**config.mk**
```make
export PLATFORM = ihp-sg13g2
export DESIGN_NAME = load_store_unit
export DESIGN_NICKNAME = d
export VERILOG_FILES = /design/src/rtl/load_store_unit.sv
export SDC_FILE = /design/constraint.sdc
export NUM_CORES = 1
export LEC_CHECK = 0
export ABC_AREA = 1
export ABC_CLOCK_PERIOD_IN_PS = 3810
export BUFFER_PORTS_ARGS = -buffer_cell sg13g2_buf_4
export CAP_MARGIN = 0
export CORE_MARGIN = 20
export CORE_UTILIZATION = 40
export DETAILED_ROUTE_END_ITERATION = 6
export GPL_TIMING_DRIVEN = 0
export SETUP_SLACK_MARGIN = 0.15
export SKIP_LAST_GASP = 1
export SLEW_MARGIN = 20
export SYNTH_ARGS = -nofsm -noshare
export SYNTH_HDL_FRONTEND = slang
export SYNTH_SLANG_ARGS = --single-unit
```
**constraint.sdc**
```tcl
create_clock -name clk -period 3.81 [get_ports clk]
set_clock_uncertainty 0.15 [all_clocks]
set_input_delay 0.1905 -clock clk [delete_from_list [all_inputs] [get_ports clk]]
set_output_delay 0.1905 -clock clk [all_outputs]
set_load 0.1 [all_outputs]
```
**src/rtl/load_store_unit.sv**
```systemverilog
// Load/store unit: turns an ALU effective address plus rs2 into one valid/ack
// data-bus transaction, stalls the core while it is in flight, and returns
// lane-selected, sign/zero-extended load data. Misaligned, illegal-size and
// timed-out accesses end in a one-cycle fault pulse instead of done.
module load_store_unit #(
  parameter int unsigned TIMEOUT = 255
) (
  input  logic        clk,
  input  logic        rst,
  input  logic        mem_read,
  input  logic        mem_write,
  input  logic [2:0]  funct3,
  input  logic [31:0] addr,
  input  logic [31:0] wdata,
  output logic        stall,
  output logic [31:0] rdata,
  output logic        done,
  output logic        fault,
  output logic        bus_req,
  output logic        bus_we,
  output logic [31:0] bus_addr,
  output logic [31:0] bus_wdata,
  output logic [3:0]  bus_be,
  input  logic        bus_ack,
  input  logic [31:0] bus_rdata
);

  localparam logic [1:0] S_IDLE  = 2'd0;
  localparam logic [1:0] S_BUSY  = 2'd1;
  localparam logic [1:0] S_DONE  = 2'd2;
  localparam logic [1:0] S_FAULT = 2'd3;

  // Last BUSY cycle index that may still see an ack (timer counts from 0).
  localparam logic [15:0] TIMEOUT_LAST = 16'(TIMEOUT - 1);

  logic [1:0]  state_r;
  logic [1:0]  state_nxt_s;
  logic        req_s;
  logic        illegal_s;
  logic        timeout_s;
  logic        is_load_r;
  logic [2:0]  funct3_r;
  logic [1:0]  offset_r;
  logic [15:0] timer_r;

  // Byte enables: byte/half shifted to the addressed lane, word uses all four.
  function automatic logic [3:0] byte_en(input logic [2:0] f3, input logic [1:0] off);
    case (f3[1:0])
      2'b00:   byte_en = 4'b0001 << off;
      2'b01:   byte_en = 4'b0011 << off;
      default: byte_en = 4'b1111;
    endcase
  endfunction

  // Store data replicated across lanes so the slave can pick any enabled byte.
  function automatic logic [31:0] store_data(input logic [2:0] f3, input logic [31:0] d);
    case (f3[1:0])
      2'b00:   store_data = {4{d[7:0]}};
      2'b01:   store_data = {2{d[15:0]}};
      default: store_data = d;
    endcase
  endfunction

  // Shift the addressed lane down to bit 0, then sign/zero-extend by size.
  function automatic logic [31:0] load_extend(input logic [2:0] f3, input logic [1:0] off,
                                              input logic [31:0] d);
    logic [31:0] lane;
    lane = d >> {off, 3'b000};
    case (f3)
      3'b000:  load_extend = {{24{lane[7]}}, lane[7:0]};
      3'b001:  load_extend = {{16{lane[15]}}, lane[15:0]};
      3'b100:  load_extend = {24'h000000, lane[7:0]};
      3'b101:  load_extend = {16'h0000, lane[15:0]};
      default: load_extend = lane;
    endcase
  endfunction

  assign req_s     = mem_read | mem_write;
  assign timeout_s = (timer_r == TIMEOUT_LAST);
  assign stall     = ((state_r == S_IDLE) & req_s) | (state_r == S_BUSY);

  // Legality of the request presented in IDLE: op conflict, size code, alignment.
  always_comb begin
    illegal_s = 1'b0;
    if (mem_read && mem_write) begin
      illegal_s = 1'b1;
    end else if (mem_read) begin
      case (funct3)
        3'b000, 3'b100: illegal_s = 1'b0;
        3'b001, 3'b101: illegal_s = addr[0];
        3'b010:         illegal_s = (addr[1:0] != 2'b00);
        default:        illegal_s = 1'b1;
      endcase
    end else if (mem_write) begin
      case (funct3)
        3'b000:  illegal_s = 1'b0;
        3'b001:  illegal_s = addr[0];
        3'b010:  illegal_s = (addr[1:0] != 2'b00);
        default: illegal_s = 1'b1;
      endcase
    end else begin
      illegal_s = 1'b0;
    end
  end

  // Next-state decode; bus_ack only matters while BUSY.
  always_comb begin
    state_nxt_s = S_IDLE;
    case (state_r)
      S_IDLE: begin
        if (req_s) begin
          state_nxt_s = illegal_s ? S_FAULT : S_BUSY;
        end else begin
          state_nxt_s = S_IDLE;
        end
      end
      S_BUSY: begin
        if (bus_ack) begin
          state_nxt_s = S_DONE;
        end else if (timeout_s) begin
          state_nxt_s = S_FAULT;
        end else begin
          state_nxt_s = S_BUSY;
        end
      end
      S_DONE:  state_nxt_s = S_IDLE;
      S_FAULT: state_nxt_s = S_IDLE;
      default: state_nxt_s = S_IDLE;
    endcase
  end

  // State, bus outputs, timer, result pulses and load data capture.
  always_ff @(posedge clk) begin
    if (rst) begin
      state_r   <= S_IDLE;
      bus_req   <= 1'b0;
      bus_we    <= 1'b0;
      bus_addr  <= 32'h0000_0000;
      bus_wdata <= 32'h0000_0000;
      bus_be    <= 4'b0000;
      rdata     <= 32'h0000_0000;
      done      <= 1'b0;
      fault     <= 1'b0;
      timer_r   <= 16'h0000;
      is_load_r <= 1'b0;
      funct3_r  <= 3'b000;
      offset_r  <= 2'b00;
    end else begin
      state_r <= state_nxt_s;
      done    <= (state_nxt_s == S_DONE);
      fault   <= (state_nxt_s == S_FAULT);
      case (state_r)
        S_IDLE: begin
          if (req_s && !illegal_s) begin
            is_load_r <= mem_read;
            funct3_r  <= funct3;
            offset_r  <= addr[1:0];
            bus_req   <= 1'b1;
            bus_we    <= mem_write;
            bus_addr  <= {addr[31:2], 2'b00};
            bus_be    <= byte_en(funct3, addr[1:0]);
            bus_wdata <= mem_write ? store_data(funct3, wdata) : 32'h0000_0000;
          end
        end
        S_BUSY: begin
          if (bus_ack) begin
            bus_req <= 1'b0;
            timer_r <= 16'h0000;
            if (is_load_r) begin
              rdata <= load_extend(funct3_r, offset_r, bus_rdata);
            end
          end else if (timeout_s) begin
            bus_req <= 1'b0;
            timer_r <= 16'h0000;
          end else begin
            timer_r <= timer_r + 16'h0001;
          end
        end
        default: begin
          timer_r <= 16'h0000;
        end
      endcase
    end
  end

endmodule

```
==> results.ini, run 1 <==
[clocking]
clock-sinks = 126
htree_levels = 5
insertion_delay_ps = 360
clock_path_buffers = 3
cts_tree = built
root_buffer = buf_8
path_clk_slew_ps = 20
cts_made_buffers = 49
cts_setup_buffers = 0

[die]
rows = 44
io_pins = 209
coreArea_um2 = 28420
nWellTaps = 0
initial_core_util_pct = 41.28
die_w_um = 211.3
die_y_um = 211.3
die_area_um2 = 44630

[timing]
rsz0062_at_grt = no
worst_hold_slack_ps = 16.98
hold_viol = 0
slew_violations = 0
finalSetupViolCount = 0
setup_tns_ps = 0
tightest_slew_ps = 277.4
fanout_violations = 1
final.period_utilization_pct = 59.37
period_minus_slack_ps = 2262
slew-limit-headroom_pct = 88.94
max_freq_mhz = 442.1

[yosys]
synth_common_cells = 126 x a21oi_1, 126 x dfrbpq_1, 102 x o21ai_1
yosys.area.top_type = dfrbpq_1
synth_cell_types = 29
ys.flop_type = dfrbpq_1
postSynthCellCount = 772
ys_seq_elements = 126
synth.avg_cell_area_um2 = 15.20
ys_top_cells_by_area = dfrbpq_1 53%, a21oi_1 9.7%, o21ai_1 7.9%, nand2_1 5.5%, nor2_1 4.3%
yosys.area.top_type_share_pct = 52.62
yosysWarnings = 1
seq_area_frac_synth_pct = 52.62
syn_area_um2 = 11730

[layout]
nets = 1392
fill_cells = 1442
diodes = 0
area_growth_pct = 61.10
finish.utilization_pct = 66.50
layout-drive-gt1-share_pct = 23.68
final_cells = 1288

[setup_path]
reg2reg_depth = 11
path_max_fanout = 8
worstSetupStartpointType = input port
r2r-start = state_r[1]$_SDFF_PP0_
cp-endpoint = bus_wdata[27]$_SDFFE_PP0P_
critPathRequiredTime_ps = 3900
critPathKind = in -> reg
endpoint_kind = register
cp-startpoint = funct3[0]
reg2reg_to = bus_wdata[27]$_SDFFE_PP0P_
arrival_ps = 2350
reg2reg_slack_ps = 1990

[status]
outcome = finished, violations left
violations = fanout limit

[global_routing]
metal3_usage_pct = 16.72
grt_pass1_wl_um = 50720
antenna_found_initial = 0
overflow = 0
gr-max-usage-layer = Metal2
grt.total_usage_pct = 10.05
grtUsagemetal4_pct = 0.1091
gr-usage-metal2_pct = 24.20
grt_pass1_vias = 7173
grt_start_max_net_pins = 17

[routing]
drcViolationCount = 0
drtIter0Drc = 248
post_drt_wl_per_cell_um = 26.30
first_pass_iters = 4
via_count = 6732
viasPerCell = 5.227
detail_route.wirelength_um = 33870
antenna_left = 0

[place]
dp_cells = 1149
gp_congestion = 0.5864
post-dp-hpwl_um = 26070
portBuffers = 204

[power]
power_density_nw_per_um2 = 222.4
p_leak_uw = 0.7535
total_power_uw = 4203
vdd_ir_drop_max_uv = 3757

[worst_hold_path]
min_path_type = in -> reg
hold_depth = 4

[flow_run]
cap_violations = 0

stage by stage:
step | cell area (um^2) | setup slack, ps
floorplan | 12650 | 2495
global placement | 15610 | 2348
detailed placement | 15950 | 1613
CTS | 18900 | 1573
global route | 18900 | 1386
finish | 18900 | 1548
layout make-up:
cell class / instances / area (um^2) / area share (%)
plain buffers: 53 / 569.7 / 3.014
multi-input cells: 507 / 4496 / 23.79
inverters: 84 / 479.0 / 2.534
flip-flops and latches: 126 / 6173 / 32.66
repair buffers: 339 / 4739 / 25.07
tie cells: 128 / 929.0 / 4.915
clock buffers: 49 / 1504 / 7.958
clock inverters: 2 / 10.89 / 0.05760
registers in the layout (all words and copies together), names as in the netlist:
register and count:
fault 1, is_load_r 1, done 1, funct3_r 3, bus_be 4, state_r 2
bus_req 1, bus_we 1, rdata 32, timer_r 16, offset_r 2, bus_wdata 32
bus_addr 30
critical path, stage by stage:
cell           delay [ps]
dlygate4sd3_1         370
buf_8                  90
inv_2                  40
nor2_1                 60
buf_4                 110
buf_1                 200
nand2_2               100
nand2_2                60
nor2_1                 30
nand2_1                50
buf_8                 100
buf_8                  80
buf_1                 240
buf_4                 190
buf_1                 220
nand2_1               110
a21oi_1                90
per-layer routing:
metal	part of all wire [%]	wire length (um)	vias up
Metal5	0	0	-
Metal4	2.3	794	0
Metal3	46	15540	115
Metal2	52	17540	3051
Metal1	-	-	3566
worst min-delay path by stage:
stage	startpoint	end	slack, ps
final	wdata[30]	bus_wdata[30]$_SDFFE_PP0P_	20
after global routing	wdata[25]	bus_wdata[25]$_SDFFE_PP0P_	4
after CTS	wdata[30]	bus_wdata[30]$_SDFFE_PP0P_	5
after detailed placement	bus_addr[31]$_SDFFE_PP0P_	bus_addr[31]$_SDFFE_PP0P_	130
after global placement	bus_addr[9]$_SDFFE_PP0P_	bus_addr[9]$_SDFFE_PP0P_	130
after floorplan	state_r[1]$_SDFF_PP0_	done$_SDFF_PP0_	120
placed cells by master, fill, tap and decap left out:
cell             n
a21o_1           2
a21oi_1        126
a21oi_2          1
a221oi_1         6
a22oi_1         11
buf_1           74
buf_16          16
buf_2           14
buf_4          208
buf_8           41
dfrbpq_1       126
dlygate4sd3_1   88
inv_1           78
inv_2            6
inv_4            2
mux2_1           7
nand2_1         89
nand2_2          6
nand2b_1        24
nand3_1         17
nand4_1          3
nor2_1          69
nor2_2           8
nor2b_1         13
nor2b_2          1
nor3_1          17
nor3_2           2
nor4_1           3
o21ai_1        102
tiehi          126
tielo            2
power by group:
part / switching (uW) / internal [uW]
Combinational: 348 / 223
Sequential: 18.3 / 1860
Clock: 510 / 1240
logic make-up (layout without fill, tap and decap cells):
| kind of cell | count (synthesis) | in the layout | synth area share [%] |
|---|---|---|---|
| multiplexers | 7 | 7 | 1.083 |
| buffers and inverters | 137 | 527 | 8.939 |
| AO/OA/AOI/OAI | 248 | 248 | 19.73 |
| AND/OR/NAND/NOR | 252 | 252 | 17.51 |
| flip-flops | 126 | 126 | 52.62 |
| other | 2 | 128 | 0.1237 |
what timing repair did:
item | 4_1_cts | 5_1_grt
hold endpoints to repair | 94 | 0
resized for setup | 0 | 0
endpoints found under the setup margin | 0 | 0
hold buffers | 88 | 0
Power figures use the tool's default switching activity.
==> run 2: changes to the inputs <==
- ABC_CLOCK_PERIOD_IN_PS: 3810 -> 2200
- clock period: 3.81 -> 2.2 ns (I/O delays scaled with it)
==> run 2 against run 1 <==
The flow still finishes with violations (fanout limit). Critical path depth shrank 7. First-iteration DRC count grew 50%. Flip-flop and latch count did not move. Hold slack gained 4.4 ps. Non-clock buffer count up 41. Count of clock-buffer cells in the layout is the same. Sequential share of layout area fell by 1.1 points. Clock power grew 74%. Cell count up 3.2%. Total power up 75%. Utilization is 2.3 points higher. Combinational power increased by 84%. Critical endpoint is now rdata[2]$_SDFFE_PP0P_. Largest cell class unchanged.
==> results.ini, run 2 (synthesized netlist as in run 1, its figures left out) <==
[place]
gp_congestion = 0.5864
post-dp-hpwl_um = 26070
portBuffers = 204

[clocking]
insertion_delay_ps = 360
root_buffer = buf_8
clock_path_buffers = 3
htree_levels = 5
clock-sinks = 126
cts_tree = built
path_clk_slew_ps = 30
cts_made_buffers = 49

[die]
nWellTaps = 0
rows = 44
die_y_um = 211.3
die_area_um2 = 44630
coreArea_um2 = 28420
io_pins = 209
initial_core_util_pct = 41.28
die_w_um = 211.3

[timing]
period_minus_slack_ps = 1983
setup_tns_ps = 0
max_freq_mhz = 504.4
hold_viol = 0
finalSetupViolCount = 0
tightest_slew_ps = 263.2
slew_violations = 0
final.period_utilization_pct = 90.12
slew-limit-headroom_pct = 89.50
rsz0062_at_grt = no
fanout_violations = 1

[global_routing]
grt_pass1_wl_um = 52760
grt_pass1_vias = 7342
grt_start_max_net_pins = 17
antenna_found_initial = 0
grt.total_usage_pct = 10.46
overflow = 0

[layout]
reg_top3 = bus_wdata x32, rdata x32, bus_addr x30
diodes = 0
layout-drive-gt1-share_pct = 23.25
layout_common_cells = 208 x buf_4, 126 x a21oi_1, 126 x dfrbpq_1, 126 x tiehi, 126 x dlygate4sd3_1
layout_commonest_cell = buf_4
nets = 1433
area_growth_pct = 66.64
finish.utilization_pct = 68.79

[flow_run]
cap_violations = 0

[power]
p_sw_uw = 1532
p_seq_share_pct = 44.3
p_comb_share_pct = 14.3
vdd_ir_drop_max_uv = 8348
p_leak_uw = 0.7282
power_density_nw_per_um2 = 375.3
clkPwrFrac_pct = 41.4
intPower_uw = 5805
swShare_pct = 20.88

[routing]
first_pass_iters = 5
drcViolationCount = 0
antenna_left = 0
viasPerCell = 5.325
via_count = 7077
post_drt_wl_per_cell_um = 26.58
drtIter0Drc = 371
detail_route.wirelength_um = 35320

[setup_path]
worstSetupStartpointType = register
path_max_fanout = 8
arrival_ps = 2080
slowest_delay_ps = 400
critPathBufInv = 7
slowest_stage = dlygate4sd3_1
critPathKind = reg -> reg
cp_top_family = buffers and inverters
endpoint_kind = register
critPathRequiredTime_ps = 2300
crit_chain = buf_4 -> buf_2 -> inv_2 -> buf_1 -> buf_2 -> nand2b_1 -> nand3_1 -> dlygate4sd3_1 -> a21oi_1 -> dlygate4sd3_1

[status]
violations = fanout limit
outcome = finished, violations left

[worst_hold_path]
min_path_type = in -> reg

-- run 2: cell types whose count changed in the layout (fill, tap and decap cells not counted) --
cell / previous run / this run
buf_1: 74 / 73
buf_2: 14 / 18
dlygate4sd3_1: 88 / 126
-- run 2: layout make-up --
cell class                 count  area, um^2
buffer                        53       569.7
clock buffer                  49        1504
clock inverter                 2       10.89
fill                        1390        8871
inverter                      84       479.0
multi-input combinational    507        4496
sequential                   126        6173
tie                          128       929.0
timing repair buffer         380        5389
-- run 2: power groups by stage --
stage | clock network (uW) | logic [uW] | registers, uW
finish | 3040 | 1050 | 3250
global route | 3170 | 1110 | 3260
CTS | 3050 | 1030 | 3250
detailed placement | 0 | 868 | 3280
global placement | 0 | 840 | 3270
floorplan | 0 | 299 | 3520
-- run 2: metal layers --
metal   global-route usage, %  vias to the layer above  wire length [um]
Metal2                  25.81                     3204             18310
Metal4                 0.1686                        6              1267
Metal5                      0                        -                32
Metal1                      -                     3648                 -
Metal3                  16.85                      219             15710
-- run 2: final timing paths --
path / startpoint / end / slack, ps / cells after the start
max: offset_r[0]$_SDFFE_PP0P_ / rdata[2]$_SDFFE_PP0P_ / 220 / 10
max reg2reg: offset_r[0]$_SDFFE_PP0P_ / rdata[2]$_SDFFE_PP0P_ / 220 / 10
min reg2reg: bus_addr[18]$_SDFFE_PP0P_ / bus_addr[18]$_SDFFE_PP0P_ / 140 / 2
min: funct3[0] / state_r[1]$_SDFF_PP0_ / 20 / 5
-- run 2: what timing repair did --
action	4_1_cts	5_1_grt
setup endpoints to repair	0	5
hold buffers	126	0
setup buffers	0	3
endpoints found under the hold margin	110	0
gates resized for setup	0	4
-- run 2: worst min-delay path, delay by kind of cell --
family                 cells  cell delay (ps)
AO/OA/AOI/OAI              3              290
buffers and inverters      2               90
-- run 2: through the flow --
stage          instance area (um^2)  worst slack [ps]  instances  hold slack, ps  total power, uW
2_1_floorplan                 12650             948.9        898           69.92             3815
3_3_place_gp                  15610             784.7       1102           128.5             4114
3_5_place_dp                  15950             83.30       1149           131.5             4145
4_1_cts                       19520             169.2       1326           5.930             7333
5_1_grt                       19550             161.3       1329           38.15             7542
6_report                      19550             217.3       1329           21.38             7338
==> run 3: changes to the inputs <==
--- a/config.mk
+++ b/config.mk
@@ -9,9 +9,12 @@
 export ABC_CLOCK_PERIOD_IN_PS = 2200
 export BUFFER_PORTS_ARGS = -buffer_cell sg13g2_buf_4
-export CAP_MARGIN = 0
+export CAP_MARGIN = 20
+export CELL_PAD_IN_SITES_DETAIL_PLACEMENT = 1
+export CELL_PAD_IN_SITES_GLOBAL_PLACEMENT = 2
 export CORE_MARGIN = 20
-export CORE_UTILIZATION = 40
+export CORE_UTILIZATION = 33
 export DETAILED_ROUTE_END_ITERATION = 6
 export GPL_TIMING_DRIVEN = 0
+export PLACE_DENSITY_LB_ADDON = 0.1
 export SETUP_SLACK_MARGIN = 0.15
 export SKIP_LAST_GASP = 1
==> constraint.sdc (replaced) <==
create_clock -name clk -period 2.2 [get_ports clk]
set_clock_uncertainty 0.15 [all_clocks]
set_input_delay 0.22 -clock clk [delete_from_list [all_inputs] [get_ports clk]]
set_output_delay 0.22 -clock clk [all_outputs]
set_load 0.1 [all_outputs]
==> run 3 against run 2 <==
The run still ends with fanout limit unresolved. Fmax grew 9.8%. Worst setup slack gained 180 ps. Count of clock-buffer cells in the layout is the same. Cell area shrank 4.6%. Utilization shrank 15 points. Critical endpoint is now rdata[21]$_SDFFE_PP0P_. Largest power group unchanged. Highest routed layer unchanged. Sequential share of layout area grew 1.5 points.
==> results.ini, run 3 (synthesized netlist as in run 1, its figures left out) <==
[status]
violations = fanout limit
outcome = finished, violations left

[place]
gp_congestion = 0.5486
placed_area_um2 = 15950
pre_cts_ws_ps = -223.0
post-dp-hpwl_um = 29780
portBuffers = 204

[worst_hold_path]
min-delay-start = wdata[21]
hold_depth = 4
min_path_type = in -> reg

[layout]
fill_cells = 2381
nets = 1376
diodes = 0
layout_common_cells = 208 x buf_4, 126 x a21oi_1, 126 x dfrbpq_1, 126 x tiehi, 102 x o21ai_1
multiInputGateArea_um2 = 4496
layout-drive-gt1-share_pct = 24.14
finish.utilization_pct = 53.49
fin_area_um2 = 18640
layout_commonest_cell = buf_4
area_growth_pct = 58.91
seq_area_um2 = 6173
reg_top3 = bus_wdata x32, rdata x32, bus_addr x30

[setup_path]
arrival_ps = 1890
worstSetupStartpointType = register
endpoint_kind = register
path_max_fanout = 8
cp-startpoint = offset_r[0]$_SDFFE_PP0P_
critPathKind = reg -> reg
reg2reg_slack_ps = 390
r2r-start = offset_r[0]$_SDFFE_PP0P_
critPathRequiredTime_ps = 2280
reg2reg_depth = 11

[routing]
via_count = 6746
drcViolationCount = 0
viasPerCell = 5.303
post_drt_wl_per_cell_um = 29.74
first_pass_iters = 4
antenna_left = 0
detail_route.wirelength_um = 37830
drtIter0Drc = 300

[power]
intPower_uw = 5747
p_seq_share_pct = 44.7
clkPwrFrac_pct = 41.8
total_power_uw = 7283
vdd_ir_drop_max_uv = 7331
swShare_pct = 21.08
p_comb_share_pct = 13.6
power_density_nw_per_um2 = 390.7
p_sw_uw = 1535
p_leak_uw = 1.042

[global_routing]
grt_start_max_net_pins = 17
grt.total_usage_pct = 9.670
grt_pass1_wl_um = 55700
overflow = 0
antenna_found_initial = 0
grt_pass1_vias = 7382

[clocking]
htree_levels = 5
cts_tree = built
path_clk_slew_ps = 20
insertion_delay_ps = 370
clock_path_buffers = 3
cts_made_buffers = 49
root_buffer = buf_8
clock-sinks = 126

[timing]
max_freq_mhz = 553.8
final.setup.worst_slack_ps = 394.3
finalSetupViolCount = 0
final.period_utilization_pct = 82.08
period_minus_slack_ps = 1806
rsz0062_at_grt = no
slew_violations = 0
tightest_slew_ps = 253.0
fanout_violations = 1
hold_viol = 0
slew-limit-headroom_pct = 89.91

[die]
io_pins = 209
nWellTaps = 0
die_w_um = 228.6
coreArea_um2 = 34850
initial_core_util_pct = 33.66
die_y_um = 228.6
die_area_um2 = 52240
rows = 49

[flow_run]
cap_violations = 0

-- run 3: changes by cell type in the layout (fill, tap and decap cells not counted) --
cell | before | now
dlygate4sd3_1 | 126 | 72
buf_2 | 18 | 16
buf_1 | 73 | 72
-- run 3: through the flow --
| step | setup TNS (ps) | hold WS (ps) | std cells |
|---|---|---|---|
| detailed placement | -5486 | 131.9 | 1149 |
| global placement | 0 | 129.1 | 1102 |
| floorplan | 0 | 116.1 | 898 |
| CTS | 0 | 3.290 | 1272 |
| finish | 0 | 1.660 | 1272 |
| global route | 0 | 17.84 | 1272 |
-- run 3: area by class of cell --
| class | count | area share, % |
|---|---|---|
| buffer | 53 | 3.056 |
| clock buffer | 49 | 8.068 |
| clock inverter | 2 | 0.05839 |
| inverter | 84 | 2.569 |
| multi-input combinational | 507 | 24.12 |
| sequential | 126 | 33.11 |
| tie | 128 | 4.983 |
| timing repair buffer | 323 | 24.04 |
-- run 3: per-layer routing --
layer / vias to the layer above / track usage (%) / routed length [um]
Metal5: - / 0 / 3
Metal4: 2 / 0 / 423
Metal3: 64 / 15.89 / 17390
Metal2: 3143 / 23.60 / 20020
Metal1: 3537 / - / -
-- run 3: what timing repair did --
item	4_1_cts	5_1_grt
setup buffers	0	0
gates resized for setup	1	1
setup endpoints to repair	8	7
hold buffers	72	0
hold endpoints to repair	70	0
-- run 3: path summary, 6_finish.rpt --
kind	end
min reg2reg	bus_addr[4]$_SDFFE_PP0P_
max	rdata[21]$_SDFFE_PP0P_
max reg2reg	rdata[21]$_SDFFE_PP0P_
min	bus_wdata[21]$_SDFFE_PP0P_
-- run 3: power groups by stage --
stage / Combinational, uW / Clock [uW] / Sequential (uW)
4_1_cts: 986 / 3080 / 3250
5_1_grt: 1060 / 3200 / 3260
6_report: 990 / 3040 / 3250
3_5_place_dp: 887 / 0 / 3280
3_3_place_gp: 857 / 0 / 3270
2_1_floorplan: 299 / 0 / 3520
-- run 3: worst max-delay path, cell delays in order (launching register included) --
cell and delay, ps:
dfrbpq_1 170, buf_4 90, buf_1 170, inv_2 110
o21ai_1 110, a21o_1 100, nand2_1 60, nor3_1 120
a21oi_2 170, buf_2 140, buf_1 160, a21oi_1 120
